This design was run with modified .lib files in place of the original ASAP7 PDK's. Gate delays, capacitances and power were changed (see the excerpt below), so these are not the results of the original ASAP7. The PDK's .lef, .gds and wire RC files are unchanged.

## src/rtl/pc_reg_fetch_pkg.sv

```systemverilog
// Shared types and constants for the PC / fetch-address stage.
package pc_reg_fetch_pkg;

    typedef logic [31:0] inst_addr_t;

    localparam inst_addr_t ZeroWord = 32'h0000_0000;
    localparam inst_addr_t PcIncr   = 32'd4;

    typedef enum logic [1:0] {
        S_RST  = 2'd0,
        S_RUN  = 2'd1,
        S_WAIT = 2'd2
    } fetch_state_e;

    function automatic inst_addr_t align_pc(input inst_addr_t a);
        return {a[31:2], 2'b00};
    endfunction

endpackage

```

## src/rtl/pc_next_sel.sv

```systemverilog
// Combinational next-PC priority mux: flush, EX redirect, pending replay,
// prediction (only when BRANCH_PRED_EN is defined), increment, hold.
module pc_next_sel
    import pc_reg_fetch_pkg::*;
(
    input  inst_addr_t pc,
    input  logic       adv,
    input  logic       flush,
    input  inst_addr_t new_pc,
    input  logic       branch_flag,
    input  inst_addr_t branch_target,
    input  logic       pend_valid,
    input  inst_addr_t pend_addr,
`ifdef BRANCH_PRED_EN
    input  logic       pred_flag,
    input  inst_addr_t pred_addr,
`endif
    output inst_addr_t next_pc,
    output logic       load_pend,
    output logic       clear_pend
);

    inst_addr_t sel;

    always_comb begin
        sel        = pc;
        load_pend  = 1'b0;
        clear_pend = 1'b0;
        if (flush) begin
            sel        = new_pc;
            clear_pend = 1'b1;
        end else if (branch_flag) begin
            // A frozen PC parks the EX target; a newer one overwrites it.
            if (adv) begin
                sel        = branch_target;
                clear_pend = 1'b1;
            end else begin
                load_pend  = 1'b1;
            end
        end else if (adv && pend_valid) begin
            sel        = pend_addr;
            clear_pend = 1'b1;
`ifdef BRANCH_PRED_EN
        end else if (adv && pred_flag) begin
            sel        = pred_addr;
`endif
        end else if (adv) begin
            sel        = pc + PcIncr;
        end
        next_pc = align_pc(sel);
    end

endmodule

```

## src/rtl/pc_reg_fetch.sv

```systemverilog
// PC register, fetch FSM and pending-redirect register.
// Optional static prediction redirect enabled by defining BRANCH_PRED_EN.
module pc_reg_fetch
    import pc_reg_fetch_pkg::*;
#(
    parameter logic [31:0] RESET_PC = 32'h0000_0000
) (
    input  logic        clk,
    input  logic        rst,
    input  logic [5:0]  stall,
    input  logic        flush,
    input  logic [31:0] new_pc,
    input  logic        branch_flag_i,
    input  logic [31:0] branch_target_address_i,
    input  logic        branch_flag_pred,
    input  logic [31:0] branch_tar_addr_pred,
    input  logic        inst_ready_i,
    output logic [31:0] pc,
    output logic        ce,
    output logic        stallreq_if_o
);

    fetch_state_e state;
    logic         pend_valid;
    inst_addr_t   pend_addr;
    inst_addr_t   next_pc;
    logic         load_pend;
    logic         clear_pend;
    logic         adv;

    // Only stall[0] belongs to this stage.
    logic unused_stall;
    assign unused_stall = ^stall[5:1];

`ifndef BRANCH_PRED_EN
    logic unused_pred;
    assign unused_pred = ^{branch_flag_pred, branch_tar_addr_pred};
`endif

    assign adv           = (state != S_RST) && inst_ready_i && !stall[0];
    assign stallreq_if_o = ce & ~inst_ready_i;

    pc_next_sel u_sel (
        .pc            (pc),
        .adv           (adv),
        .flush         (flush),
        .new_pc        (new_pc),
        .branch_flag   (branch_flag_i),
        .branch_target (branch_target_address_i),
        .pend_valid    (pend_valid),
        .pend_addr     (pend_addr),
`ifdef BRANCH_PRED_EN
        .pred_flag     (branch_flag_pred),
        .pred_addr     (branch_tar_addr_pred),
`endif
        .next_pc       (next_pc),
        .load_pend     (load_pend),
        .clear_pend    (clear_pend)
    );

    always_ff @(posedge clk) begin
        if (rst) begin
            state      <= S_RST;
            pc         <= align_pc(RESET_PC);
            ce         <= 1'b0;
            pend_valid <= 1'b0;
            pend_addr  <= ZeroWord;
        end else begin
            case (state)
                S_RST:   state <= S_RUN;
                S_RUN:   if (!inst_ready_i) state <= S_WAIT;
                S_WAIT:  if (inst_ready_i)  state <= S_RUN;
                default: state <= S_RST;
            endcase
            ce <= 1'b1;
            pc <= next_pc;
            if (load_pend) begin
                pend_valid <= 1'b1;
                pend_addr  <= branch_target_address_i;
            end else if (clear_pend) begin
                pend_valid <= 1'b0;
            end
        end
    end

endmodule

```

## config.mk

```make
export PLATFORM = asap7
export DESIGN_NAME = pc_reg_fetch
export DESIGN_NICKNAME = d
export VERILOG_FILES = /design/src/rtl/pc_reg_fetch_pkg.sv /design/src/rtl/pc_next_sel.sv /design/src/rtl/pc_reg_fetch.sv
export SDC_FILE = /design/constraint.sdc
export NUM_CORES = 1
export LEC_CHECK = 0
export BUFFER_PORTS_ARGS = -buffer_cell BUFx2_ASAP7_75t_R
export CORE_MARGIN = 0.75
export CORE_UTILIZATION = 35
export CORNER = TC
export CTS_BUF_LIST = BUFx2_ASAP7_75t_R BUFx4_ASAP7_75t_R BUFx8_ASAP7_75t_R
export DETAILED_ROUTE_END_ITERATION = 16
export PLACE_DENSITY_LB_ADDON = 0.25
export REMOVE_ABC_BUFFERS = 1
export SYNTH_ARGS = -nofsm -noshare
export SYNTH_HDL_FRONTEND = slang
export SYNTH_HIERARCHICAL = 1
export SYNTH_MINIMUM_KEEP_SIZE = 0
export SYNTH_SLANG_ARGS = --single-unit
export TC_NLDM_LIB_FILES = /design/modified/asap7sc7p5t_AO_RVT_TT_nldm_211120.lib /design/modified/asap7sc7p5t_INVBUF_RVT_TT_nldm_220122.lib /design/modified/asap7sc7p5t_OA_RVT_TT_nldm_211120.lib /design/modified/asap7sc7p5t_SIMPLE_RVT_TT_nldm_211120.lib /design/modified/asap7sc7p5t_SEQ_RVT_TT_nldm_220123.lib
```

## constraint.sdc

```tcl
# times in ps, capacitances in fF
create_clock -name clk -period 690 [get_ports clk]
set_input_delay 103.5 -clock clk [delete_from_list [all_inputs] [get_ports clk]]
set_output_delay 103.5 -clock clk [all_outputs]
set_load 3 [all_outputs]
```

## asap7_excerpts/config.mk

```make
# Excerpt of asap7/config.mk
# The design's config.mk overrides what is set with ?=.
export DONT_USE_CELLS          = *x1p*_ASAP7* *xp*_ASAP7*
export DONT_USE_CELLS          += SDF* ICG*
export MIN_ROUTING_LAYER       ?= M2
export MIN_CLK_ROUTING_LAYER   ?= M4
export MAX_ROUTING_LAYER       ?= M7
```

## asap7_excerpts/tech.lef

```lef
# Excerpt of asap7/lef/asap7_tech_1x_201209.lef
LAYER M2
  TYPE ROUTING ;
  DIRECTION HORIZONTAL ;
  WIDTH 0.018 ;
  PITCH 0.045 0.036 ;
END M2
LAYER M3
  TYPE ROUTING ;
  DIRECTION VERTICAL ;
  PITCH 0.036 ;
  WIDTH 0.018 ;
END M3
LAYER M4
  TYPE ROUTING ;
  DIRECTION HORIZONTAL ;
  PITCH 0.048 ;
  WIDTH 0.024 ;
END M4
LAYER M5
  TYPE ROUTING ;
  DIRECTION VERTICAL ;
  PITCH 0.048 ;
  WIDTH 0.024 ;
END M5
LAYER M6
  TYPE ROUTING ;
  DIRECTION HORIZONTAL ;
  PITCH 0.064 ;
  WIDTH 0.032 ;
END M6
LAYER M7
  TYPE ROUTING ;
  DIRECTION VERTICAL ;
  PITCH 0.064 ;
  WIDTH 0.032 ;
  TYPE ROUTING ;
  DIRECTION VERTICAL ;
END M7
# Excerpt of asap7/lef/asap7sc7p5t_28_R_1x_220121a.lef
SITE asap7sc7p5t
  CLASS CORE ;
  SIZE 0.054 BY 0.270 ;
END asap7sc7p5t
```

## asap7_excerpts/setRC.tcl

```tcl
# Excerpt of asap7/setRC.tcl
# Resistance in kohm and capacitance in fF, per um of wire. Final timing uses extracted values instead.
set_layer_rc -layer M2 -resistance 4.62311E-02 -capacitance 1.84542E-01
set_layer_rc -layer M3 -resistance 3.63251E-02 -capacitance 1.53955E-01
set_layer_rc -layer M4 -resistance 2.03083E-02 -capacitance 1.89434E-01
set_layer_rc -layer M5 -resistance 1.93005E-02 -capacitance 1.71593E-01
set_layer_rc -layer M6 -resistance 1.18619E-02 -capacitance 1.76146E-01
set_layer_rc -layer M7 -resistance 1.25311E-02 -capacitance 1.47030E-01
set_wire_rc -signal -resistance 3.23151E-02 -capacitance 1.73323E-01
set_wire_rc -clock -resistance 5.13971E-02 -capacitance 1.44549E-01
```

## asap7_excerpts/modified/cells.lib

```liberty
/* modified .lib (not the original values) */
/* Excerpt of the modified library that the flow read. It holds, for a selection of cell families,
   the type with the most instances after synthesis of the first run. Some cells of the worst setup
   path after layout of the first run are included. Delay tables are given for some arcs of that
   path, cut to the rows and columns near its slews and loads. Of an arc's conditions, only those
   that set its delay on the path are kept. Further tables are examples, with their first few index
   points only. Units and nominal conditions, the same in each file, are given once. Everything else
   is left out. */
/* /design/modified/asap7sc7p5t_AO_RVT_TT_nldm_211120.lib (modified) */
library (asap7sc7p5t_AO_RVT_TT_nldm_211120) {
  delay_model : table_lookup;
  capacitive_load_unit (1,ff);
  leakage_power_unit : "1pW";
  time_unit : "1ps";
  voltage_unit : "1V";
  nom_voltage : 0.7;
  lu_table_template (delay_template_7x7_x1) {
    variable_1 : input_net_transition;
    variable_2 : total_output_net_capacitance;
  }
  cell (AO21x1_ASAP7_75t_R) {
    area : 0.08748;
    leakage_power () {
      value : 260.866;
    }
    pin (Y) {
      direction : output;
      function : "(A1 * A2) + (B)";
      timing () {
        related_pin : "A1";
        timing_sense : positive_unate;
        timing_type : combinational;
        cell_fall (delay_template_7x7_x1) {
          index_1 ("80, 160");
          index_2 ("0.72, 1.44");
          values ( \
            "62.8747, 68.3612", \
            "80.5573, 86.397" \
          );
        }
      }
    }
    pin (A1) {
      direction : input;
      capacitance : 0.539344;
      rise_capacitance : 0.539344;
      fall_capacitance : 0.531055;
    }
    pin (A2) {
      direction : input;
      capacitance : 0.552919;
      rise_capacitance : 0.552919;
      fall_capacitance : 0.552522;
    }
    pin (B) {
      direction : input;
      capacitance : 0.553615;
      rise_capacitance : 0.547575;
      fall_capacitance : 0.553615;
    }
  }
}
/* /design/modified/asap7sc7p5t_INVBUF_RVT_TT_nldm_220122.lib (modified) */
library (asap7sc7p5t_INVBUF_RVT_TT_nldm_211120) {
  lu_table_template (delay_template_7x7_x1) {
    variable_1 : input_net_transition;
    variable_2 : total_output_net_capacitance;
  }
  cell (BUFx2_ASAP7_75t_R) {
    area : 0.0729;
    leakage_power () {
      value : 266.031;
    }
    pin (Y) {
      direction : output;
      function : "A";
    }
    pin (A) {
      direction : input;
      capacitance : 0.609078;
      rise_capacitance : 0.609078;
      fall_capacitance : 0.609022;
    }
  }
  cell (BUFx3_ASAP7_75t_R) {
    area : 0.08748;
    pin (Y) {
      direction : output;
      function : "A";
      timing () {
        related_pin : "A";
        timing_sense : positive_unate;
        timing_type : combinational;
        cell_rise (delay_template_7x7_x1) {
          index_1 ("40, 80");
          index_2 ("23.04, 46.08");
          values ( \
            "53.9113, 83.3959", \
            "60.9567, 90.5091" \
          );
        }
      }
    }
    pin (A) {
      direction : input;
      capacitance : 0.717733;
      rise_capacitance : 0.717733;
      fall_capacitance : 0.717705;
    }
  }
  cell (INVx1_ASAP7_75t_R) {
    area : 0.04374;
    leakage_power () {
      value : 72.6455;
    }
    pin (Y) {
      direction : output;
      function : "!A";
      timing () {
        related_pin : "A";
        timing_sense : negative_unate;
        timing_type : combinational;
        cell_fall (delay_template_7x7_x1) {
          index_1 ("80, 160");
          index_2 ("11.52, 23.04");
          values ( \
            "74.1595, 114.622", \
            "100.421, 146.595" \
          );
        }
      }
    }
    pin (A) {
      direction : input;
      capacitance : 0.68812;
      rise_capacitance : 0.68812;
      fall_capacitance : 0.687808;
    }
  }
}
/* /design/modified/asap7sc7p5t_OA_RVT_TT_nldm_211120.lib (modified) */
library (asap7sc7p5t_OA_RVT_TT_nldm_211120) {
  lu_table_template (delay_template_7x7_x1) {
    variable_1 : input_net_transition;
    variable_2 : total_output_net_capacitance;
  }
  power_lut_template (power_template_7x7_x1) {
    variable_1 : input_transition_time;
    variable_2 : total_output_net_capacitance;
  }
  cell (OA211x2_ASAP7_75t_R) {
    area : 0.11664;
    pin (Y) {
      direction : output;
      function : "(A1 * B * C) + (A2 * B * C)";
      timing () {
        related_pin : "B";
        timing_sense : positive_unate;
        timing_type : combinational;
        when : "(A1 * A2 * C)";
        cell_fall (delay_template_7x7_x1) {
          index_1 ("20, 40");
          index_2 ("1.44, 2.88, 5.76");
          values ( \
            "73.4485, 80.811, 92.5843", \
            "87.3419, 94.607, 106.473" \
          );
        }
      }
    }
    pin (A1) {
      direction : input;
      capacitance : 0.439283;
      rise_capacitance : 0.434811;
      fall_capacitance : 0.439283;
    }
    pin (A2) {
      direction : input;
      capacitance : 0.465217;
      rise_capacitance : 0.464986;
      fall_capacitance : 0.465217;
    }
    pin (B) {
      direction : input;
      capacitance : 0.354431;
      rise_capacitance : 0.354431;
      fall_capacitance : 0.348794;
    }
    pin (C) {
      direction : input;
      capacitance : 0.364009;
      rise_capacitance : 0.364009;
      fall_capacitance : 0.35627;
    }
  }
  cell (OA21x2_ASAP7_75t_R) {
    area : 0.10206;
    leakage_power () {
      value : 208.052;
    }
    pin (Y) {
      direction : output;
      function : "(A1 * B) + (A2 * B)";
      internal_power () {
        related_pin : "B";
        when : "(!A1 * A2)";
        rise_power (power_template_7x7_x1) {
          index_1 ("5, 10");
          index_2 ("1.44, 2.88, 5.76");
          values ( \
            "0.283193, 0.296878, 0.310763", \
            "0.277155, 0.290428, 0.304668" \
          );
        }
      }
    }
    pin (A1) {
      direction : input;
      capacitance : 0.499216;
      rise_capacitance : 0.49243;
      fall_capacitance : 0.499216;
    }
    pin (A2) {
      direction : input;
      capacitance : 0.526402;
      rise_capacitance : 0.525532;
      fall_capacitance : 0.526402;
    }
    pin (B) {
      direction : input;
      capacitance : 0.515389;
      rise_capacitance : 0.515389;
      fall_capacitance : 0.5086;
    }
  }
}
/* /design/modified/asap7sc7p5t_SIMPLE_RVT_TT_nldm_211120.lib (modified) */
library (asap7sc7p5t_SIMPLE_RVT_TT_nldm_211120) {
  lu_table_template (delay_template_7x7_x1) {
    variable_1 : input_net_transition;
    variable_2 : total_output_net_capacitance;
  }
  power_lut_template (power_template_7x7_x1) {
    variable_1 : input_transition_time;
    variable_2 : total_output_net_capacitance;
  }
  cell (AND2x2_ASAP7_75t_R) {
    area : 0.08748;
    leakage_power () {
      value : 286.091;
    }
    pin (Y) {
      direction : output;
      function : "(A * B)";
      timing () {
        related_pin : "B";
        timing_sense : positive_unate;
        timing_type : combinational;
        cell_fall (delay_template_7x7_x1) {
          index_1 ("10, 20, 40, 80");
          index_2 ("1.44, 2.88, 5.76");
          values ( \
            "28.9771, 33.3333, 40.7463", \
            "34.1215, 38.4495, 45.8829", \
            "43.1656, 47.6438, 55.0543", \
            "55.9042, 60.675, 68.5133" \
          );
        }
      }
      internal_power () {
        related_pin : "B";
        rise_power (power_template_7x7_x1) {
          index_1 ("5, 10, 20");
          index_2 ("1.44, 2.88, 5.76");
          values ( \
            "0.266147, 0.278196, 0.290534", \
            "0.261007, 0.272924, 0.285544", \
            "0.251747, 0.258663, 0.269669" \
          );
        }
      }
    }
    pin (A) {
      direction : input;
      capacitance : 0.589658;
      rise_capacitance : 0.589658;
      fall_capacitance : 0.573526;
    }
    pin (B) {
      direction : input;
      capacitance : 0.642113;
      rise_capacitance : 0.64175;
      fall_capacitance : 0.642113;
    }
  }
  cell (MAJx2_ASAP7_75t_R) {
    area : 0.13122;
    leakage_power () {
      value : 353.954;
    }
    pin (Y) {
      direction : output;
      function : "(A * B) + (A * C) + (B * C)";
      timing () {
        related_pin : "A";
        timing_sense : positive_unate;
        timing_type : combinational;
        cell_rise (delay_template_7x7_x1) {
          index_1 ("5, 10, 20");
          index_2 ("1.44, 2.88");
          values ( \
            "27.6943, 32.6085", \
            "29.5794, 34.4839", \
            "33.7133, 38.5986" \
          );
        }
      }
    }
    pin (A) {
      direction : input;
      capacitance : 0.549809;
      rise_capacitance : 0.549474;
      fall_capacitance : 0.549809;
    }
    pin (B) {
      direction : input;
      capacitance : 1.03749;
      rise_capacitance : 1.02927;
      fall_capacitance : 1.03749;
    }
    pin (C) {
      direction : input;
      capacitance : 0.882289;
      rise_capacitance : 0.882289;
      fall_capacitance : 0.881524;
    }
  }
  cell (NAND2x1_ASAP7_75t_R) {
    area : 0.08748;
    leakage_power () {
      value : 115.869;
    }
    pin (Y) {
      direction : output;
      function : "(!A) + (!B)";
      timing () {
        related_pin : "A";
        timing_sense : negative_unate;
        timing_type : combinational;
        cell_rise (delay_template_7x7_x1) {
          index_1 ("5, 10");
          index_2 ("0.72, 1.44, 2.88");
          values ( \
            "12.1412, 15.6093, 22.3737", \
            "14.1482, 17.7302, 24.472" \
          );
        }
      }
    }
    pin (A) {
      direction : input;
      capacitance : 1.19812;
      rise_capacitance : 1.19812;
      fall_capacitance : 1.1543;
    }
    pin (B) {
      direction : input;
      capacitance : 1.1983;
      rise_capacitance : 1.1965;
      fall_capacitance : 1.1983;
    }
  }
  cell (NOR2x1_ASAP7_75t_R) {
    area : 0.08748;
    leakage_power () {
      value : 130.48;
    }
    pin (Y) {
      direction : output;
      function : "(!A * !B)";
      timing () {
        related_pin : "A";
        timing_sense : negative_unate;
        timing_type : combinational;
        cell_rise (delay_template_7x7_x1) {
          index_1 ("5, 10");
          index_2 ("0.72, 1.44");
          values ( \
            "12.155, 15.8294", \
            "14.1242, 17.8276" \
          );
        }
      }
    }
    pin (A) {
      direction : input;
      capacitance : 1.02139;
      rise_capacitance : 0.983018;
      fall_capacitance : 1.02139;
    }
    pin (B) {
      direction : input;
      capacitance : 1.03752;
      rise_capacitance : 1.03752;
      fall_capacitance : 1.035;
    }
  }
  cell (OR3x1_ASAP7_75t_R) {
    area : 0.08748;
    leakage_power () {
      value : 235.112;
    }
    pin (Y) {
      direction : output;
      function : "(A) + (B) + (C)";
      timing () {
        related_pin : "A";
        timing_sense : positive_unate;
        timing_type : combinational;
        cell_rise (delay_template_7x7_x1) {
          index_1 ("5, 10, 20");
          index_2 ("0.72, 1.44");
          values ( \
            "13.7038, 16.8559", \
            "15.4298, 18.5759", \
            "18.3911, 21.5448" \
          );
        }
      }
    }
    pin (A) {
      direction : input;
      capacitance : 0.65066;
      rise_capacitance : 0.65066;
      fall_capacitance : 0.648353;
    }
    pin (B) {
      direction : input;
      capacitance : 0.608368;
      rise_capacitance : 0.595917;
      fall_capacitance : 0.608368;
    }
    pin (C) {
      direction : input;
      capacitance : 0.608683;
      rise_capacitance : 0.59507;
      fall_capacitance : 0.608683;
    }
  }
  cell (TIELOx1_ASAP7_75t_R) {
    area : 0.04374;
    leakage_power () {
      value : 3.70852;
    }
    pin (L) {
      direction : output;
      function : "0";
    }
  }
  cell (XOR2x2_ASAP7_75t_R) {
    area : 0.16038;
    leakage_power () {
      value : 509.698;
    }
    pin (Y) {
      direction : output;
      function : "(A * !B) + (!A * B)";
      timing () {
        related_pin : "A";
        timing_sense : positive_unate;
        timing_type : combinational;
        when : "!B";
        cell_rise (delay_template_7x7_x1) {
          index_1 ("5, 10");
          index_2 ("1.44, 2.88");
          values ( \
            "28.2207, 33.0068", \
            "29.6986, 34.4814" \
          );
        }
      }
    }
    pin (A) {
      direction : input;
      capacitance : 0.930045;
      rise_capacitance : 0.847538;
      fall_capacitance : 0.930045;
    }
    pin (B) {
      direction : input;
      capacitance : 0.981751;
      rise_capacitance : 0.981751;
      fall_capacitance : 0.97398;
    }
  }
}
/* /design/modified/asap7sc7p5t_SEQ_RVT_TT_nldm_220123.lib (modified) */
library (asap7sc7p5t_SEQ_RVT_TT_nldm_220123) {
  lu_table_template (delay_template_7x7) {
    variable_1 : input_net_transition;
    variable_2 : total_output_net_capacitance;
  }
  power_lut_template (passive_power_template_7x1) {
    variable_1 : input_transition_time;
  }
  cell (DFFHQNx1_ASAP7_75t_R) {
    area : 0.2916;
    leakage_power () {
      value : 271.09;
    }
    pin (QN) {
      direction : output;
      function : "IQN";
      timing () {
        related_pin : "CLK";
        timing_sense : non_unate;
        timing_type : rising_edge;
        cell_fall (delay_template_7x7) {
          index_1 ("20, 40, 80");
          index_2 ("2.88, 5.76");
          values ( \
            "80.5824, 96.244", \
            "87.6734, 103.338", \
            "97.4272, 113.101" \
          );
        }
      }
    }
    pin (CLK) {
      direction : input;
      capacitance : 0.550694;
      rise_capacitance : 0.550382;
      fall_capacitance : 0.550694;
      internal_power () {
        when : "(!D * !QN)";
        fall_power (passive_power_template_7x1) {
          index_1 ("5, 10, 20");
          values ( \
            "0.56236, 0.558997, 0.553216" \
          );
        }
      }
    }
    pin (D) {
      direction : input;
      capacitance : 0.648234;
      rise_capacitance : 0.648234;
      fall_capacitance : 0.644619;
    }
    ff (IQN,IQNN) {
      clocked_on : "CLK";
      next_state : "!D";
    }
  }
}
```

Results with the modified .lib:
# Use of the excerpt's cells after synthesis of the first run
[synth_cell_usage]
columns = ["lib_cell", "n", "total_area_um2"]
rows = [
  ["AND2x2", 82, 7.173],
  ["INVx1", 81, 3.543],
  ["DFFHQNx1", 68, 19.829],
  ["OA21x2", 63, 6.430],
  ["AO21x1", 62, 5.424],
  ["NOR2x1", 37, 3.237],
  ["BUFx2", 34, 2.479],
  ["XOR2x2", 12, 1.925],
  ["OA211x2", 8, 0.933],
  ["NAND2x1", 8, 0.700],
  ["OR3x1", 8, 0.700],
  ["BUFx3", 5, 0.437],
  ["MAJx2", 1, 0.131],
  ["TIELOx1", 1, 0.044],
  ["types not in the excerpt (28)", 135, 18.138],
  ["total", 605, 71.121],
]

# Slew, load and delay along the final worst setup path of the first run
# Loads are pin plus wire capacitance. Wire resistance can move a delay away from a plain table lookup.
[layout_launch]
path_type = "reg-to-reg"
launch_clock_arrival_ps = 62.9
[layout_path_arcs]
columns = ["lib_cell", "arc", "edges", "input_wire_delay_ps", "in_slew_ps", "fanout", "output_load_fF", "cell_delay_ps"]
rows = [
  ["DFFHQNx1", "CLK to QN", "rise to fall", 0.0, 23.2, 3, 3.14, 83.0],
  ["AOI211x1", "A2 to Y", "fall to rise", 0.2, 46.8, 2, 1.80, 45.8],
  ["BUFx3", "A to Y", "rise to rise", 0.3, 59.0, 43, 37.07, 68.2],
  ["INVx1", "A to Y", "rise to fall", 2.8, 121.2, 14, 12.69, 91.2],
  ["AO21x1", "A1 to Y", "fall to fall", 1.7, 120.4, 1, 0.72, 71.8],
  ["AO21x1", "A2 to Y", "fall to fall", 0.1, 21.0, 2, 1.40, 44.4],
  ["AO21x1", "B to Y", "fall to fall", 0.1, 27.3, 1, 0.57, 42.9],
  ["OA211x2", "B to Y", "fall to fall", 0.1, 20.2, 1, 0.68, 69.7],
  ["AND2x2", "B to Y", "fall to fall", 0.0, 25.8, 1, 0.69, 34.5],
]
[layout_path_end]
arrival_time_ps = 619.7
required_ps = 746.6
setup_slack_ps = 126.9

Results with the modified .lib:
==> impl_metrics.xml, run 1 <==
<?xml version="1.0" encoding="UTF-8"?>
<metrics>
  <group name="hold_path">
    <metric name="worstHoldPathType" unit="">in2reg</metric>
    <metric name="min_delay_path_depth" unit="">3</metric>
    <metric name="worstHoldEndpoint" unit="">state[1]$_SDFFE_PP0P_</metric>
    <metric name="worstHoldStart" unit="">inst_ready_i</metric>
  </group>
  <group name="setup_path">
    <metric name="crit_type" unit="">reg2reg</metric>
    <metric name="critical_path_peak_fanout" unit="">43</metric>
    <metric name="rrSetupSlack" unit="ps">127</metric>
    <metric name="critical_path.startpoint_type" unit="">flip-flop</metric>
    <metric name="worstReg2RegEnd" unit="">pc[16]$_SDFF_PP0_</metric>
    <metric name="cp.arrival" unit="ps">620</metric>
    <metric name="endpoint_type_of_the_worst_setup_path" unit="">flip-flop</metric>
    <metric name="worst_r2r_startpoint" unit="">state[0]$_SDFFE_PP0P_</metric>
    <metric name="r2r_cells" unit="">8</metric>
    <metric name="worst-endpoint-required" unit="ps">747</metric>
  </group>
  <group name="job">
    <metric name="max-cap-violations" unit="">0</metric>
  </group>
  <group name="sta">
    <metric name="fin_hold_ws" unit="ps">72.6</metric>
    <metric name="worst_clock_skew" unit="ps">3.73</metric>
    <metric name="finalCritPeriodShare" unit="">0.816</metric>
    <metric name="setup_slack" unit="ps">127</metric>
    <metric name="max_slew_margin" unit="">0.479</metric>
    <metric name="finalHoldViolations" unit="">0</metric>
    <metric name="slew_viol_final" unit="">0</metric>
    <metric name="rsz0062_at_grt" unit="">false</metric>
    <metric name="setup_violations" unit="">0</metric>
    <metric name="fmax" unit="MHz">1780</metric>
    <metric name="worstMarginPinSlew" unit="ps">167</metric>
    <metric name="min_period" unit="ps">563</metric>
  </group>
  <group name="pwr">
    <metric name="power" unit="mW">0.301</metric>
    <metric name="p_seq_frac" unit="">0.402</metric>
    <metric name="power.density_cell_area" unit="mW/mm²">3880</metric>
    <metric name="p_leak" unit="nW">119</metric>
    <metric name="power.share.switching" unit="">0.295</metric>
    <metric name="pwr-share-clk" unit="">0.284</metric>
    <metric name="p_comb_frac" unit="">0.313</metric>
    <metric name="intPower" unit="mW">0.212</metric>
    <metric name="switchingPower" unit="mW">0.0888</metric>
    <metric name="power.ir.vdd_worst" unit="µV">994</metric>
  </group>
  <group name="floorplanning">
    <metric name="core_area" unit="µm²">198</metric>
    <metric name="fp.dieArea" unit="µm²">244</metric>
    <metric name="start_util" unit="">0.353</metric>
    <metric name="die_x_extent" unit="µm">15.6</metric>
    <metric name="io_pins" unit="">142</metric>
    <metric name="placement_rows" unit="">52</metric>
    <metric name="die_height" unit="µm">15.6</metric>
  </group>
  <group name="cells_and_area">
    <metric name="layout.core_utilization" unit="">0.392</metric>
    <metric name="finalNetCount" unit="">774</metric>
    <metric name="num-fill-cells" unit="">1067</metric>
    <metric name="footprint_of_the_multi_input_gates" unit="µm²">42.4</metric>
    <metric name="fin_area" unit="µm²">77.6</metric>
    <metric name="insertedDiodeCount" unit="">0</metric>
    <metric name="drive_above_1_share" unit="">0.503</metric>
    <metric name="syn2layout_area_growth" unit="%">11.1</metric>
    <metric name="sequential_cell_area" unit="µm²">19.2</metric>
  </group>
  <group name="detailed_routing">
    <metric name="post-route-drc-count" unit="">0</metric>
    <metric name="antenna_violating_nets_post_route" unit="">0</metric>
    <metric name="wire_per_inst" unit="µm">2.12</metric>
    <metric name="viasPerCell" unit="">6.85</metric>
    <metric name="finalWirelength" unit="µm">1640</metric>
    <metric name="detailedRoute.firstPassIterationCount" unit="">4</metric>
    <metric name="drtIter0Drc" unit="">98</metric>
    <metric name="route.vias.total" unit="">5302</metric>
  </group>
  <group name="clock_network">
    <metric name="clk_root_buffer_cell" unit="">BUFx4_ASAP7_75t_R</metric>
    <metric name="clock_latency" unit="ps">63</metric>
    <metric name="cts_num_sinks" unit="">66</metric>
    <metric name="worst_setup_hold_path_clk_slew" unit="ps">23</metric>
    <metric name="ctsResizeCount" unit="">0</metric>
    <metric name="htree_depth" unit="">3</metric>
    <metric name="tritoncts" unit="">done</metric>
    <metric name="cts.hold.buffers_added" unit="">0</metric>
    <metric name="clockBufferDepth" unit="">2</metric>
    <metric name="cts_buffers" unit="">9</metric>
    <metric name="cts.repair_timing.setup_buffer_count" unit="">0</metric>
  </group>
  <group name="placed_design">
    <metric name="post-place-ws" unit="ps">81.9</metric>
    <metric name="detailed_placement_hpwl" unit="µm">1120</metric>
    <metric name="detailed_place.area" unit="µm²">76.3</metric>
    <metric name="port_buffers" unit="">99</metric>
    <metric name="gp_congestion" unit="">0.546</metric>
  </group>
  <group name="synth">
    <metric name="synthesis.area_per_instance" unit="µm²">0.117</metric>
    <metric name="syn_inst" unit="">595</metric>
    <metric name="post_synth_instance_area" unit="µm²">69.9</metric>
    <metric name="yosysWarningCount" unit="">33</metric>
  </group>
  <group name="grt">
    <metric name="groute.usage.overall" unit="">0.0826</metric>
    <metric name="first_global_vias" unit="">5108</metric>
    <metric name="grt_pass1_wl" unit="µm">2540</metric>
    <metric name="grt_start_max_net_pins" unit="">67</metric>
    <metric name="globalRouteOverflowTotal" unit="">0</metric>
  </group>
  <group name="status">
    <metric name="result_of_the_run" unit="">complete, no violations</metric>
  </group>
</metrics>
==> sequential cells by signal, summed over array words and instances (netlist names) <==
| register | count |
|---|---|
| pend_valid | 1 |
| pc | 32 |
| pend_addr | 30 |
| state | 2 |
| ce | 1 |
==> power by group through the flow <==
stage                     clock, mW  sequential [mW]  combinational, mW
after floorplan                   0            0.125             0.0734
after global placement            0            0.126             0.0937
after detailed placement          0            0.126             0.0944
after CTS                    0.0874            0.121             0.0946
after global routing         0.0911            0.122             0.0981
final                        0.0857            0.121             0.0943
==> routing by layer <==
metal / vias to the layer above / GRT usage / wire, µm
M7: - / 0 / 0
M6: 0 / 0 / 0
M5: 0 / 0.0225 / 54
M4: 63 / 0.0280 / 126
M3: 279 / 0.167 / 788
M2: 2848 / 0.184 / 670
M1: 2112 / - / -
==> critical path, stage by stage, from the launching register on <==
cell,delay [ps]
DFFHQNx1_ASAP7_75t_R,83
AOI211x1_ASAP7_75t_R,46
BUFx3_ASAP7_75t_R,68
INVx1_ASAP7_75t_R,91
AO21x1_ASAP7_75t_R,72
AO21x1_ASAP7_75t_R,44
AO21x1_ASAP7_75t_R,43
OA211x2_ASAP7_75t_R,70
AND2x2_ASAP7_75t_R,34
==> layout by cell type (no fill, tap or decap), drive strengths merged <==
cell type / instances
AND2: 101
AND3: 23
AND4: 17
AND5: 11
AO21: 62
AO22: 2
AO221: 10
AO222: 3
AOI21: 4
AOI211: 4
AOI22: 1
AOI221: 1
BUF: 119
DFFHQN: 66
INV: 84
MAJ: 1
NAND2: 8
NAND3: 1
NOR2: 35
OA21: 61
OA211: 8
OA22: 7
OA222: 1
OA31: 1
OAI21: 2
OR2: 4
OR3: 8
OR4: 1
TIELO: 2
XNOR2: 3
XOR2: 19
==> final cells by class <==
class / instances / area share
Timing Repair Buffer: 108 / 0.103
Clock buffer: 11 / 0.0137
Multi-Input combinational cell: 399 / 0.546
Tap cell: 104 / 0.0391
Sequential cell: 66 / 0.248
Clock inverter: 4 / 0.00376
Inverter: 80 / 0.0453
Tie cell: 2 / 0.00113
==> worst max-delay path by stage <==
stage | to | cells past startpoint | slack (ps) | startpoint
2_1_floorplan | pend_valid$_SDFFE_PP0P_ | 4 | -573 | state[0]$_SDFFE_PP0P_
3_3_place_gp | pc[16]$_SDFF_PP0_ | 10 | 84 | inst_ready_i
3_5_place_dp | pc[16]$_SDFF_PP0_ | 10 | 82 | inst_ready_i
4_1_cts | pc[16]$_SDFF_PP0_ | 8 | 128 | state[0]$_SDFFE_PP0P_
5_1_grt | pc[16]$_SDFF_PP0_ | 8 | 96 | state[0]$_SDFFE_PP0P_
6_report | pc[16]$_SDFF_PP0_ | 8 | 127 | state[0]$_SDFFE_PP0P_
==> stage by stage <==
stage,instances,TNS (ps)
3_5_place_dp,759,0
2_1_floorplan,547,-23027
3_3_place_gp,759,0
5_1_grt,774,0
4_1_cts,774,0
6_report,774,0
(Power assumes the default switching activity.)
==> run 2: changes to the inputs <==
- clock period: 690 -> 570 ps (I/O delays scaled with it)
Results with the modified .lib:
==> run 2 against run 1 <==
Against the previous run:
- die area did not move
- via count is essentially flat
- hold slack worse by 17 ps
- wire length is 0.31% lower
- first-iteration DRC count up 30%
- highest routed layer unchanged
- non-clock buffer count grew 1
- clock power up 34%
- total power grew 25%
- final cell count up 0.13%
- clock skew up 0.36 ps
- critical path type unchanged
- sequential cell count stayed put
- global-route usage about the same
==> impl_metrics.xml, run 2 (same netlist as run 1, synthesis figures left out) <==
<?xml version="1.0" encoding="UTF-8"?>
<metrics>
  <group name="setup_path">
    <metric name="crit_path_top_delay_cell" unit="">DFFHQNx1_ASAP7_75t_R</metric>
    <metric name="worst_setup_path_startpoint" unit="">state[0]$_SDFFE_PP0P_</metric>
    <metric name="worstReg2RegEnd" unit="">pc[16]$_SDFF_PP0_</metric>
    <metric name="worst-endpoint-required" unit="ps">626</metric>
    <metric name="crit_path_frequent_cell" unit="">AO21x1_ASAP7_75t_R</metric>
    <metric name="critical_path.endpoint" unit="">pc[16]$_SDFF_PP0_</metric>
    <metric name="worst_r2r_startpoint" unit="">state[0]$_SDFFE_PP0P_</metric>
    <metric name="rrSetupSlack" unit="ps">39</metric>
    <metric name="r2r_cells" unit="">9</metric>
    <metric name="crit_type" unit="">reg2reg</metric>
    <metric name="worstSetupPathDepth" unit="">9</metric>
    <metric name="timing.critical_path.slowest_cell_delay" unit="ps">84</metric>
    <metric name="cp.arrival" unit="ps">587</metric>
    <metric name="critical_path.startpoint_type" unit="">flip-flop</metric>
    <metric name="kind_of_cell_with_the_highest_combined_delay_on_the_critical_path" unit="">compound AO/OA/AOI/OAI gates</metric>
    <metric name="critical_path_peak_fanout" unit="">43</metric>
    <metric name="endpoint_type_of_the_worst_setup_path" unit="">flip-flop</metric>
    <metric name="timing.critical_path.cells" unit="">AOI211x1 -&gt; BUFx3 -&gt; INVx1 -&gt; BUFx3 -&gt; AO21x1 -&gt; AO21x1 -&gt; AO21x1 -&gt; OA211x2 -&gt; AND2x2</metric>
    <metric name="cp_num_buf_inv" unit="">3</metric>
  </group>
  <group name="placed_design">
    <metric name="gp_congestion" unit="">0.542</metric>
    <metric name="port_buffers" unit="">99</metric>
    <metric name="detailed_placement_hpwl" unit="µm">1110</metric>
  </group>
  <group name="cells_and_area">
    <metric name="largest_register" unit="">pc</metric>
    <metric name="final_cell_mix" unit="">BUFx2_ASAP7_75t_R (100), AND2x2_ASAP7_75t_R (80), INVx1_ASAP7_75t_R (79)</metric>
    <metric name="footprint_of_the_multi_input_gates" unit="µm²">42.4</metric>
    <metric name="sequential_cell_area" unit="µm²">19.2</metric>
    <metric name="syn2layout_area_growth" unit="%">11.7</metric>
    <metric name="top_regs" unit="">pc: 32 flops, pend_addr: 30 flops, state: 2 flops</metric>
    <metric name="mostFrequentLayoutCell" unit="">BUFx2_ASAP7_75t_R</metric>
    <metric name="num-fill-cells" unit="">1042</metric>
    <metric name="largest_reg_flops" unit="">32</metric>
    <metric name="finalNetCount" unit="">775</metric>
    <metric name="drive_above_1_share" unit="">0.504</metric>
    <metric name="insertedDiodeCount" unit="">0</metric>
  </group>
  <group name="grt">
    <metric name="grt_start_max_net_pins" unit="">67</metric>
    <metric name="globalRoute.busiestLayer" unit="">M2</metric>
    <metric name="grt_pass1_wl" unit="µm">2520</metric>
    <metric name="first_global_vias" unit="">4960</metric>
    <metric name="groute.usage.overall" unit="">0.0823</metric>
    <metric name="groute.layer.m3.usage" unit="">0.165</metric>
    <metric name="globalRouteOverflowTotal" unit="">0</metric>
    <metric name="global_route.usage.m2" unit="">0.187</metric>
    <metric name="grt.m4_usage" unit="">0.0241</metric>
  </group>
  <group name="status">
    <metric name="result_of_the_run" unit="">complete, no violations</metric>
  </group>
  <group name="clock_network">
    <metric name="cts.hold.buffers_added" unit="">0</metric>
    <metric name="worst_setup_hold_path_clk_slew" unit="ps">23</metric>
    <metric name="tritoncts" unit="">done</metric>
    <metric name="cts.repair_timing.setup_buffer_count" unit="">0</metric>
    <metric name="htree_depth" unit="">3</metric>
    <metric name="clock_latency" unit="ps">64</metric>
    <metric name="clockBufferDepth" unit="">2</metric>
    <metric name="ctsResizeCount" unit="">0</metric>
    <metric name="cts_num_sinks" unit="">66</metric>
    <metric name="clk_root_buffer_cell" unit="">BUFx4_ASAP7_75t_R</metric>
    <metric name="cts_buffers" unit="">9</metric>
  </group>
  <group name="sta">
    <metric name="rsz0062_at_grt" unit="">false</metric>
    <metric name="min_period" unit="ps">531</metric>
    <metric name="fmax" unit="MHz">1880</metric>
    <metric name="worstMarginPinSlew" unit="ps">267</metric>
    <metric name="worst_clock_skew" unit="ps">4.09</metric>
    <metric name="slew_viol_final" unit="">0</metric>
    <metric name="finalCritPeriodShare" unit="">0.931</metric>
    <metric name="max_slew_margin" unit="">0.164</metric>
    <metric name="setup_violations" unit="">0</metric>
    <metric name="fin_hold_ws" unit="ps">55.8</metric>
    <metric name="finalHoldViolations" unit="">0</metric>
  </group>
  <group name="floorplanning">
    <metric name="start_util" unit="">0.353</metric>
    <metric name="die_x_extent" unit="µm">15.6</metric>
    <metric name="fp.dieArea" unit="µm²">244</metric>
    <metric name="placement_rows" unit="">52</metric>
    <metric name="core_area" unit="µm²">198</metric>
    <metric name="io_pins" unit="">142</metric>
    <metric name="die_height" unit="µm">15.6</metric>
  </group>
  <group name="pwr">
    <metric name="p_leak" unit="nW">121</metric>
    <metric name="power.ir.vdd_worst" unit="µV">1350</metric>
    <metric name="power" unit="mW">0.377</metric>
    <metric name="power.density_cell_area" unit="mW/mm²">4830</metric>
  </group>
  <group name="detailed_routing">
    <metric name="finalWirelength" unit="µm">1630</metric>
    <metric name="wl_m4" unit="µm">114</metric>
    <metric name="antenna_violating_nets_post_route" unit="">0</metric>
    <metric name="detailedRoute.firstPassIterationCount" unit="">4</metric>
    <metric name="m2_length" unit="µm">687</metric>
    <metric name="viasPerCell" unit="">6.85</metric>
    <metric name="drtIter0Drc" unit="">127</metric>
    <metric name="route.vias.total" unit="">5307</metric>
    <metric name="wire_per_inst" unit="µm">2.11</metric>
    <metric name="sum_of_m3_wire_segment_lengths_after_detailed_routing" unit="µm">775</metric>
    <metric name="post-route-drc-count" unit="">0</metric>
  </group>
  <group name="hold_path">
    <metric name="worstHoldStart" unit="">inst_ready_i</metric>
    <metric name="worstHoldPathType" unit="">in2reg</metric>
  </group>
  <group name="job">
    <metric name="max-cap-violations" unit="">0</metric>
  </group>
</metrics>
[run 2: how the worst min path moves through the flow]
stage	end	slack, ps	cells after the start
2_1_floorplan	state[1]$_SDFFE_PP0P_	101	2
3_3_place_gp	pend_addr[22]$_SDFFE_PP0P_	110	2
3_5_place_dp	pend_addr[7]$_SDFFE_PP0P_	110	2
4_1_cts	state[1]$_SDFFE_PP0P_	53	3
5_1_grt	state[1]$_SDFFE_PP0P_	53	3
6_report	state[1]$_SDFFE_PP0P_	56	3
[run 2: report_power, final]
part,switching [mW],internal [mW]
registers,0.00395,0.143
logic,0.0472,0.0672
clock network,0.0561,0.0593
total,0.107,0.269
[run 2: through the flow]
stage / TNS, ps / setup slack, ps / util / instances / area [µm²]
after CTS: 0 / 40.1 / 0.394 / 775 / 78.0
after global placement: 0 / 13.9 / 0.387 / 760 / 76.5
after detailed placement: 0 / 15.8 / 0.387 / 760 / 76.5
after global routing: 0 / 19.2 / 0.394 / 775 / 78.0
after floorplan: -30036 / -693 / - / 547 / 65.2
final: 0 / 39.5 / 0.394 / 775 / 78.0
[run 2: layout make-up]
class	instances	area share
clock buffers	12	0.0172
repair buffers	109	0.105
multi-input cells	399	0.543
clock inverters	3	0.00280
well taps	104	0.0389
flip-flops and latches	66	0.247
tie cells	2	0.00112
inverters	80	0.0450
[run 2: routing by layer]
layer / vias to the layer above / part of all wire
M1: 2115 / -
M2: 2850 / 0.42
M3: 284 / 0.47
M4: 58 / 0.070
M5: 0 / 0.035
M6: 0 / 0
M7: - / 0
[run 2: tightest hold or removal path: stages]
cell and delay (ps):
BUFx2_ASAP7_75t_R 16, INVx1_ASAP7_75t_R 11, AND3x1_ASAP7_75t_R 24
==> run 3: changes to the inputs <==
- BUFFER_PORTS_ARGS: -buffer_cell BUFx2_ASAP7_75t_R -> default
- DONT_BUFFER_PORTS: default -> 1
Results with the modified .lib:
==> run 3 against run 2 <==
Against the previous run:
- combinational power decreased by 17%
- clock power up 4%
- critical endpoint is now pend_addr[8]$_SDFFE_PP0P_
- critical path type unchanged
- setup slack better by 9.5 ps
- non-clock buffer count is 96 lower
- design area decreased by 8.6%
==> impl_metrics.xml, run 3 (same netlist as run 1, synthesis figures left out) <==
<?xml version="1.0" encoding="UTF-8"?>
<metrics>
  <group name="sta">
    <metric name="fmax" unit="MHz">1920</metric>
    <metric name="min_period" unit="ps">521</metric>
    <metric name="worstMarginPinSlew" unit="ps">264</metric>
    <metric name="finalCritPeriodShare" unit="">0.914</metric>
    <metric name="max_slew_margin" unit="">0.176</metric>
    <metric name="setup_slack" unit="ps">49.0</metric>
    <metric name="finalHoldViolations" unit="">0</metric>
    <metric name="worst_clock_skew" unit="ps">5.18</metric>
    <metric name="rsz0062_at_grt" unit="">false</metric>
    <metric name="slew_viol_final" unit="">0</metric>
    <metric name="setup_violations" unit="">0</metric>
  </group>
  <group name="job">
    <metric name="max-cap-violations" unit="">0</metric>
  </group>
  <group name="hold_path">
    <metric name="worstHoldPathType" unit="">in2reg</metric>
    <metric name="min_delay_path_depth" unit="">2</metric>
  </group>
  <group name="pwr">
    <metric name="power.share.switching" unit="">0.276</metric>
    <metric name="power.density_cell_area" unit="mW/mm²">5080</metric>
    <metric name="intPower" unit="mW">0.262</metric>
    <metric name="p_leak" unit="nW">108</metric>
    <metric name="p_seq_frac" unit="">0.405</metric>
    <metric name="switchingPower" unit="mW">0.100</metric>
    <metric name="power" unit="mW">0.362</metric>
    <metric name="p_comb_frac" unit="">0.263</metric>
    <metric name="power.ir.vdd_worst" unit="µV">1650</metric>
    <metric name="pwr-share-clk" unit="">0.332</metric>
  </group>
  <group name="detailed_routing">
    <metric name="viasPerCell" unit="">7.25</metric>
    <metric name="wire_per_inst" unit="µm">2.47</metric>
    <metric name="finalWirelength" unit="µm">1670</metric>
    <metric name="detailedRoute.firstPassIterationCount" unit="">4</metric>
    <metric name="route.vias.total" unit="">4915</metric>
    <metric name="antenna_violating_nets_post_route" unit="">0</metric>
    <metric name="post-route-drc-count" unit="">0</metric>
    <metric name="drtIter0Drc" unit="">76</metric>
  </group>
  <group name="cells_and_area">
    <metric name="sequential_cell_area" unit="µm²">19.2</metric>
    <metric name="syn2layout_area_growth" unit="%">2.02</metric>
    <metric name="layout.core_utilization" unit="">0.360</metric>
    <metric name="footprint_of_the_multi_input_gates" unit="µm²">42.4</metric>
    <metric name="final_cell_mix" unit="">AND2x2_ASAP7_75t_R (80), INVx1_ASAP7_75t_R (79), DFFHQNx1_ASAP7_75t_R (66)</metric>
    <metric name="finalNetCount" unit="">679</metric>
    <metric name="largest_reg_flops" unit="">32</metric>
    <metric name="drive_above_1_share" unit="">0.420</metric>
    <metric name="mostFrequentLayoutCell" unit="">AND2x2_ASAP7_75t_R</metric>
    <metric name="num-fill-cells" unit="">947</metric>
    <metric name="insertedDiodeCount" unit="">0</metric>
    <metric name="largest_register" unit="">pc</metric>
    <metric name="fin_area" unit="µm²">71.3</metric>
    <metric name="top_regs" unit="">pc: 32 flops, pend_addr: 30 flops, state: 2 flops</metric>
    <metric name="finalNonFillerCells" unit="">678</metric>
  </group>
  <group name="clock_network">
    <metric name="clk_root_buffer_cell" unit="">BUFx4_ASAP7_75t_R</metric>
    <metric name="cts_buffers" unit="">9</metric>
    <metric name="worst_setup_hold_path_clk_slew" unit="ps">23</metric>
    <metric name="ctsResizeCount" unit="">0</metric>
    <metric name="cts.hold.buffers_added" unit="">0</metric>
    <metric name="cts.repair_timing.setup_buffer_count" unit="">0</metric>
    <metric name="clockBufferDepth" unit="">2</metric>
    <metric name="cts_num_sinks" unit="">66</metric>
    <metric name="clock_latency" unit="ps">64</metric>
    <metric name="htree_depth" unit="">3</metric>
    <metric name="tritoncts" unit="">done</metric>
  </group>
  <group name="placed_design">
    <metric name="gp_congestion" unit="">0.542</metric>
    <metric name="placedCellCount" unit="">664</metric>
    <metric name="port_buffers" unit="">0</metric>
    <metric name="detailed_placement_hpwl" unit="µm">1110</metric>
    <metric name="post-place-ws" unit="ps">48.2</metric>
    <metric name="detailed_place.area" unit="µm²">69.7</metric>
  </group>
  <group name="floorplanning">
    <metric name="core_area" unit="µm²">198</metric>
    <metric name="io_pins" unit="">142</metric>
    <metric name="placement_rows" unit="">52</metric>
    <metric name="fp.dieArea" unit="µm²">244</metric>
    <metric name="start_util" unit="">0.353</metric>
    <metric name="die_x_extent" unit="µm">15.6</metric>
    <metric name="die_height" unit="µm">15.6</metric>
  </group>
  <group name="grt">
    <metric name="globalRouteOverflowTotal" unit="">0</metric>
    <metric name="grt_pass1_wl" unit="µm">2540</metric>
    <metric name="first_global_vias" unit="">4556</metric>
    <metric name="groute.usage.overall" unit="">0.0845</metric>
    <metric name="grt_start_max_net_pins" unit="">64</metric>
  </group>
  <group name="setup_path">
    <metric name="r2r_cells" unit="">7</metric>
    <metric name="critical_path_peak_fanout" unit="">61</metric>
    <metric name="cp.arrival" unit="ps">578</metric>
    <metric name="endpoint_type_of_the_worst_setup_path" unit="">flip-flop</metric>
    <metric name="critical_path.startpoint_type" unit="">flip-flop</metric>
    <metric name="worst-endpoint-required" unit="ps">627</metric>
    <metric name="crit_type" unit="">reg2reg</metric>
  </group>
  <group name="status">
    <metric name="result_of_the_run" unit="">complete, no violations</metric>
  </group>
</metrics>
## run 3: cell types whose count changed in the layout (fill, tap and decap cells not counted)
| cell | previous run | this run |
|---|---|---|
| INVx3_ASAP7_75t_R | 3 | 1 |
| INVx4_ASAP7_75t_R | 0 | 1 |
| BUFx3_ASAP7_75t_R | 8 | 9 |
| BUFx2_ASAP7_75t_R | 100 | 0 |
| BUFx8_ASAP7_75t_R | 2 | 3 |
| BUFx6f_ASAP7_75t_R | 2 | 3 |
| BUFx10_ASAP7_75t_R | 0 | 1 |
## run 3: metal layers
| metal | GRT usage | wire length [µm] | part of all wire | vias to the layer above |
|---|---|---|---|---|
| M5 | 0.0365 | 108 | 0.065 | 0 |
| M3 | 0.157 | 733 | 0.44 | 258 |
| M7 | 0 | 0 | 0 | - |
| M1 | - | - | - | 1921 |
| M6 | 0 | 0 | 0 | 0 |
| M2 | 0.184 | 660 | 0.39 | 2665 |
| M4 | 0.0388 | 171 | 0.10 | 71 |
## run 3: through the flow
stage                     setup TNS [ps]  hold WS (ps)
after global routing                   0          28.6
after CTS                              0          30.3
after detailed placement               0           104
final                                  0          32.5
after floorplan                   -30036           101
after global placement                 0           103
## run 3: final cells by class
cell class | instances | area share
multi-input combinational | 399 | 0.595
tap | 104 | 0.0425
clock inverter | 2 | 0.00225
tie | 2 | 0.00123
inverter | 80 | 0.0493
clock buffer | 12 | 0.0202
sequential | 66 | 0.270
timing repair buffer | 13 | 0.0200
## run 3: final timing paths
| path | slack (ps) | endpoint | startpoint |
|---|---|---|---|
| setup / recovery | 49 | pend_addr[8]$_SDFFE_PP0P_ | state[0]$_SDFFE_PP0P_ |
| hold / removal | 33 | state[1]$_SDFFE_PP0P_ | inst_ready_i |
| setup reg to reg | 49 | pend_addr[8]$_SDFFE_PP0P_ | state[0]$_SDFFE_PP0P_ |
| hold reg to reg | 110 | pend_addr[12]$_SDFFE_PP0P_ | pend_addr[12]$_SDFFE_PP0P_ |
## run 3: power groups by stage
stage | Sequential [mW] | Combinational, mW | Clock (mW)
2_1_floorplan | 0.152 | 0.0888 | 0
3_3_place_gp | 0.152 | 0.0948 | 0
3_5_place_dp | 0.152 | 0.0956 | 0
4_1_cts | 0.147 | 0.0957 | 0.123
5_1_grt | 0.147 | 0.0994 | 0.127
6_report | 0.147 | 0.0954 | 0.120
## run 3: worst max-delay path: stages (launching register included)
cell                  delay (ps)
DFFHQNx1_ASAP7_75t_R          84
AOI211x1_ASAP7_75t_R          66
BUFx6f_ASAP7_75t_R            51
INVx1_ASAP7_75t_R             67
AND3x1_ASAP7_75t_R            63
BUFx10_ASAP7_75t_R            41
NOR2x1_ASAP7_75t_R            38
OA21x2_ASAP7_75t_R            59
